[config.mk]
export PLATFORM = ihp-sg13g2
export DESIGN_NAME = regfile_scoreboard_m
export DESIGN_NICKNAME = d
export VERILOG_FILES = /design/src/rtl/regfile_scoreboard_m.sv
export SDC_FILE = /design/constraint.sdc
export NUM_CORES = 2
export LEC_CHECK = 0
export BUFFER_PORTS_ARGS = -buffer_cell sg13g2_buf_4
export CAP_MARGIN = 20
export CORE_MARGIN = 30
export CORE_UTILIZATION = 30
export DETAILED_ROUTE_END_ITERATION = 10
export PLACE_DENSITY = 0.51
export SYNTH_ARGS = -nofsm -noshare
export SYNTH_HDL_FRONTEND = slang
export SYNTH_SLANG_ARGS = --single-unit
[constraint.sdc]
create_clock -name clk -period 2.49 [get_ports clk]
set_clock_uncertainty 0.2 [all_clocks]
set_input_delay 0.3735 -clock clk [delete_from_list [all_inputs] [get_ports clk]]
set_output_delay 0.3735 -clock clk [all_outputs]
set_load 0.03 [all_outputs]
[src/rtl/regfile_scoreboard_m.sv]
// regfile_scoreboard_m
// Register file with a per-register pending-write scoreboard. It has two
// registered read ports (port 2 carries the immediate/ALU-source mux), one
// write port, and a hardwired-zero register. Issue marks a destination
// pending and writeback clears it. Per-operand busy flags and an advisory
// stall are exported, all registered.
//
// Configuration macro: REGFILE_BYPASS_EN
//   defined   : read data and busy flags forward the same-cycle write/issue
//   undefined : reads observe pre-edge array contents and pending bits
//
// Ports:
//   clk, rst_n          rising-edge clock, async active-low reset
//   rd_addr1/rd_addr2   read indices
//   imm, alu_src        immediate for port 2 and its select (1 = imm)
//   wr_en/addr/data     write port
//   issue_en/addr       mark destination of a launched multi-cycle op
//   rd_data1/rd_data2   registered read data
//   busy1/busy2/stall   registered scoreboard status
module regfile_scoreboard_m #(
  parameter int unsigned DATA_W   = 32,
  parameter int unsigned ADDR_W   = 5,
  parameter int unsigned ZERO_REG = 31
) (
  input  logic              clk,
  input  logic              rst_n,
  input  logic [ADDR_W-1:0] rd_addr1,
  input  logic [ADDR_W-1:0] rd_addr2,
  input  logic [DATA_W-1:0] imm,
  input  logic              alu_src,
  input  logic              wr_en,
  input  logic [ADDR_W-1:0] wr_addr,
  input  logic [DATA_W-1:0] wr_data,
  input  logic              issue_en,
  input  logic [ADDR_W-1:0] issue_addr,
  output logic [DATA_W-1:0] rd_data1,
  output logic [DATA_W-1:0] rd_data2,
  output logic              busy1,
  output logic              busy2,
  output logic              stall
);

  localparam int unsigned DEPTH = 2 ** ADDR_W;
  localparam logic [ADDR_W-1:0] ZERO_A = ADDR_W'(ZERO_REG);

  logic [DATA_W-1:0] mem_q [DEPTH];
  logic [DATA_W-1:0] mem_d [DEPTH];
  logic [DEPTH-1:0]  pending_q, pending_d;

  logic [DATA_W-1:0] rd_data1_q, rd_data1_d;
  logic [DATA_W-1:0] rd_data2_q, rd_data2_d;
  logic              busy1_q, busy1_d;
  logic              busy2_q, busy2_d;
  logic              stall_q, stall_d;

  logic wr_ok_c;
  logic issue_ok_c;

  // Writes and issues aimed at the zero register are dropped.
  assign wr_ok_c    = wr_en    && (wr_addr    != ZERO_A);
  assign issue_ok_c = issue_en && (issue_addr != ZERO_A);

  // Next-state array and scoreboard; issue is applied after the write so a
  // same-cycle issue to the written index leaves it pending (new producer).
  always_comb begin
    mem_d     = mem_q;
    pending_d = pending_q;
    if (wr_ok_c) begin
      mem_d[wr_addr]     = wr_data;
      pending_d[wr_addr] = 1'b0;
    end
    if (issue_ok_c) begin
      pending_d[issue_addr] = 1'b1;
    end
  end

  // Read data and busy flags; the bypass build reads the next-state copies.
  always_comb begin
    rd_data1_d = '0;
    rd_data2_d = '0;
    busy1_d    = 1'b0;
    busy2_d    = 1'b0;
`ifdef REGFILE_BYPASS_EN
    if (rd_addr1 != ZERO_A) begin
      rd_data1_d = mem_d[rd_addr1];
      busy1_d    = pending_d[rd_addr1];
    end
    if (alu_src) begin
      rd_data2_d = imm;
    end else if (rd_addr2 != ZERO_A) begin
      rd_data2_d = mem_d[rd_addr2];
      busy2_d    = pending_d[rd_addr2];
    end
`else
    if (rd_addr1 != ZERO_A) begin
      rd_data1_d = mem_q[rd_addr1];
      busy1_d    = pending_q[rd_addr1];
    end
    if (alu_src) begin
      rd_data2_d = imm;
    end else if (rd_addr2 != ZERO_A) begin
      rd_data2_d = mem_q[rd_addr2];
      busy2_d    = pending_q[rd_addr2];
    end
`endif
    stall_d = busy1_d | busy2_d;
  end

  // State and output registers.
  always_ff @(posedge clk or negedge rst_n) begin
    if (!rst_n) begin
      mem_q      <= '{default: '0};
      pending_q  <= '0;
      rd_data1_q <= '0;
      rd_data2_q <= '0;
      busy1_q    <= 1'b0;
      busy2_q    <= 1'b0;
      stall_q    <= 1'b0;
    end else begin
      mem_q      <= mem_d;
      pending_q  <= pending_d;
      rd_data1_q <= rd_data1_d;
      rd_data2_q <= rd_data2_d;
      busy1_q    <= busy1_d;
      busy2_q    <= busy2_d;
      stall_q    <= stall_d;
    end
  end

  assign rd_data1 = rd_data1_q;
  assign rd_data2 = rd_data2_q;
  assign busy1    = busy1_q;
  assign busy2    = busy2_q;
  assign stall    = stall_q;

endmodule

==> flow_summary_export.csv <==
group,metric,value,unit
detailed_routing,finalWirelength,295600,um
synthesis,ys_seq_area_share,49.89,%
place,place_area,110000,sq um
die,die_x,657.3,um
die,ios,156,
grt,grt_max_degree,17,
place,globalplace.congestion,0.4820,
synthesis,syn_area,107000,sq um
die,core,354100,sq um
sta,slew_viol_final,0,
sta,tightest_slew,0.7410,ns
critical_path,end_kind,"register",
power_and_ir_drop,power_leakage,15.59,uW
die,initial_utilization,30.23,%
cells_and_area,nets,4766,
sta,drv_fanout,1,
detailed_routing,drt_pass1_iterations,5,
grt,grt_pass1_vias,40020,
sta,finalHoldViolCount,0,
clocking,clk_latency,0.45,ns
power_and_ir_drop,powerDensity,450.8,nW/um^2
synthesis,ys_types,33,
clocking,cts.clk_slew.worst_paths,0.02,ns
clocking,cts.sinks,1090,
job,drv_cap,0,
grt,antenna_found_initial,5,
sta,fmax,0.4754,GHz
min_path,hp-class,"register to register",
clocking,hold_buffers,85,
synthesis,synth-seq-cells,1090,
clocking,ctsResizeCount,0,
clocking,cts_tree,"done",
detailed_routing,drc,0,
place,place_inst,4404,
detailed_routing,ant_nets,0,
run_status,violations,"max-fanout violations",
grt,grt.overflow.total,0,
detailed_routing,wl_per_cell,63.10,um
cells_and_area,drive_gt1_share,14.58,%
die,die_area,432100,sq um
sta,rsz0062_at_grt,"false",
clocking,numCtsBuffers,186,
detailed_routing,dr.first_iter.drc_count,1965,
place,dp_slack,0.1292,ns
sta,setup_viol_count_final,0,
die,tap_cells,0,
synthesis,synth_cells,3846,
cells_and_area,n_antenna_cell,0,
power_and_ir_drop,irDropWorstVdd,10220,uV
detailed_routing,via_per_inst,7.888,
cells_and_area,syn2layout_area_growth,12.37,%
critical_path,worstPathRequired,2.62,ns
cells_and_area,postLayoutCellArea,120300,sq um
power_and_ir_drop,p_total,54230,uW
synthesis,ys_warn_count,1,
die,rows,157,
sta,post-route-min-period,2.103,ns
grt,grt_first_pass_wirelength,401900,um
clocking,cts_buffer_depth,4,
clocking,htree_levels,5,
sta,final.period_utilization,84.47,%
cells_and_area,stdcell_count,4685,
sta,relSlewSlack,70.45,%
clocking,cts_setup_buffers,0,
die,die_height,657.3,um
synthesis,yosysTopAreaCellShare,49.89,%
sta,final.setup.tns,0,ns
critical_path,cp-start-kind,"input port",
sta,final.setup.worst_slack,0.3867,ns
synthesis,syn_area_per_cell,27.83,sq um
synthesis,synth_area_leader_cell,"dfrbpq_1",
place,portBuffers,155,
place,dp_hpwl,224200,um
critical_path,critical_path_class,"input port to register",
synthesis,synth_area_leaders,"dfrbpq_1, mux2_1, mux4_1",
clocking,clockRootBuffer,"buf_16",
grt,grtUsageTotal,8.583,%
synthesis,syn-num-nets,3935,
critical_path,worst-path-max-fanout,8,
detailed_routing,num_vias,36960,
critical_path,crit_arrival,2.23,ns
run_status,status,"finished, violations left",
placed cells by master, fill, tap and decap left out, types with 10 or more instances in the layout:
cell,count
or2_1,15
mux2_1,1122
nand3_1,23
buf_16,197
a21oi_1,62
buf_4,218
nor3_1,10
a21o_1,20
a22oi_1,38
nor2_1,51
buf_1,575
o21ai_1,155
buf_8,52
a221oi_1,31
inv_1,10
nand2b_1,23
mux4_1,528
nor2b_1,47
dlygate4sd3_1,85
buf_2,193
dfrbpq_1,1090
nand2_1,95
per-layer routing:
layer | global-route usage, % | share of wire, % | routed length (um) | vias to the layer above
Metal5 | 0.02475 | 0.13 | 378 | -
Metal4 | 0.1328 | 1.8 | 5451 | 12
Metal3 | 14.88 | 48 | 140600 | 588
Metal2 | 19.70 | 50 | 149200 | 18650
Metal1 | - | - | - | 17700
where the power goes:
| part | switching [uW] | internal, uW | total (uW) |
|---|---|---|---|
| Combinational | 2690 | 4260 | 6950 |
| Sequential | 1800 | 28200 | 30000 |
| Clock | 5850 | 11500 | 17300 |
| Total | 10300 | 43900 | 54200 |
critical path, stage by stage:
cell and delay [ns]:
dlygate4sd3_1 0.38, buf_4 0.10, inv_1 0.04, nand3_1 0.32
nor2b_1 0.17, buf_2 0.29, buf_1 0.33, mux2_1 0.23
synth_stat cells:
cell,count
a21o_1,20
a21oi_1,62
a221oi_1,31
a22oi_1,38
and2_1,8
and3_1,5
buf_1,155
buf_16,11
buf_2,50
buf_4,103
buf_8,162
dfrbpq_1,1090
inv_1,10
inv_2,5
inv_4,1
mux2_1,1122
mux4_1,528
nand2_1,95
nand2_2,3
nand2b_1,23
nand3_1,23
nand3b_1,3
nand4_1,5
nor2_1,51
nor2_2,8
nor2b_1,47
nor2b_2,2
nor3_1,10
nor3_2,3
nor4_2,1
o21ai_1,155
or2_1,15
or3_1,1
sequential cells by signal, indices dropped and copies added (netlist names):
name       cells
busy2          1
mem_q        992
pending_q     31
rd_data1      32
stall          1
busy1          1
rd_data2      32
through the flow:
stage | hold slack, ns | utilization (%)
6_report | 0.09724 | 33.97
5_1_grt | 0.08024 | 33.97
4_1_cts | 0.04795 | 33.97
3_5_place_dp | 0.09877 | 31.07
3_3_place_gp | 0.09196 | 31.07
2_1_floorplan | 0.07177 | -
final timing paths:
| path | to | depth (start not counted) | start | slack [ns] |
|---|---|---|---|---|
| max in group asynchronous | rd_data2[20] | 6 | rst_n | 0.73 |
| setup / recovery | mem_q[955] | 8 | wr_addr[0] | 0.39 |
| setup reg to reg | rd_data2[24] | 6 | mem_q[376] | 1.13 |
| hold / removal | pending_q[4] | 2 | pending_q[4] | 0.1 |
| hold reg to reg | pending_q[4] | 2 | pending_q[4] | 0.1 |
| min in group asynchronous | pending_q[20] | 3 | rst_n | 0.54 |
final cells by class:
cell class,instances,area (sq um)
fill,21440,233800
clock buffer,196,8891
multi-input combinational,2259,46150
timing repair buffer,1124,11750
sequential,1090,53400
inverter,16,101.6
logic make-up after synthesis:
logic type | Yosys count | share of synthesized area (%)
simple gates | 303 | 2.417
mux | 1650 | 37.81
compound gates | 306 | 2.882
buf+inv | 497 | 7.002
flops | 1090 | 49.89
No activity file was read; power rests on OpenSTA's default activity.
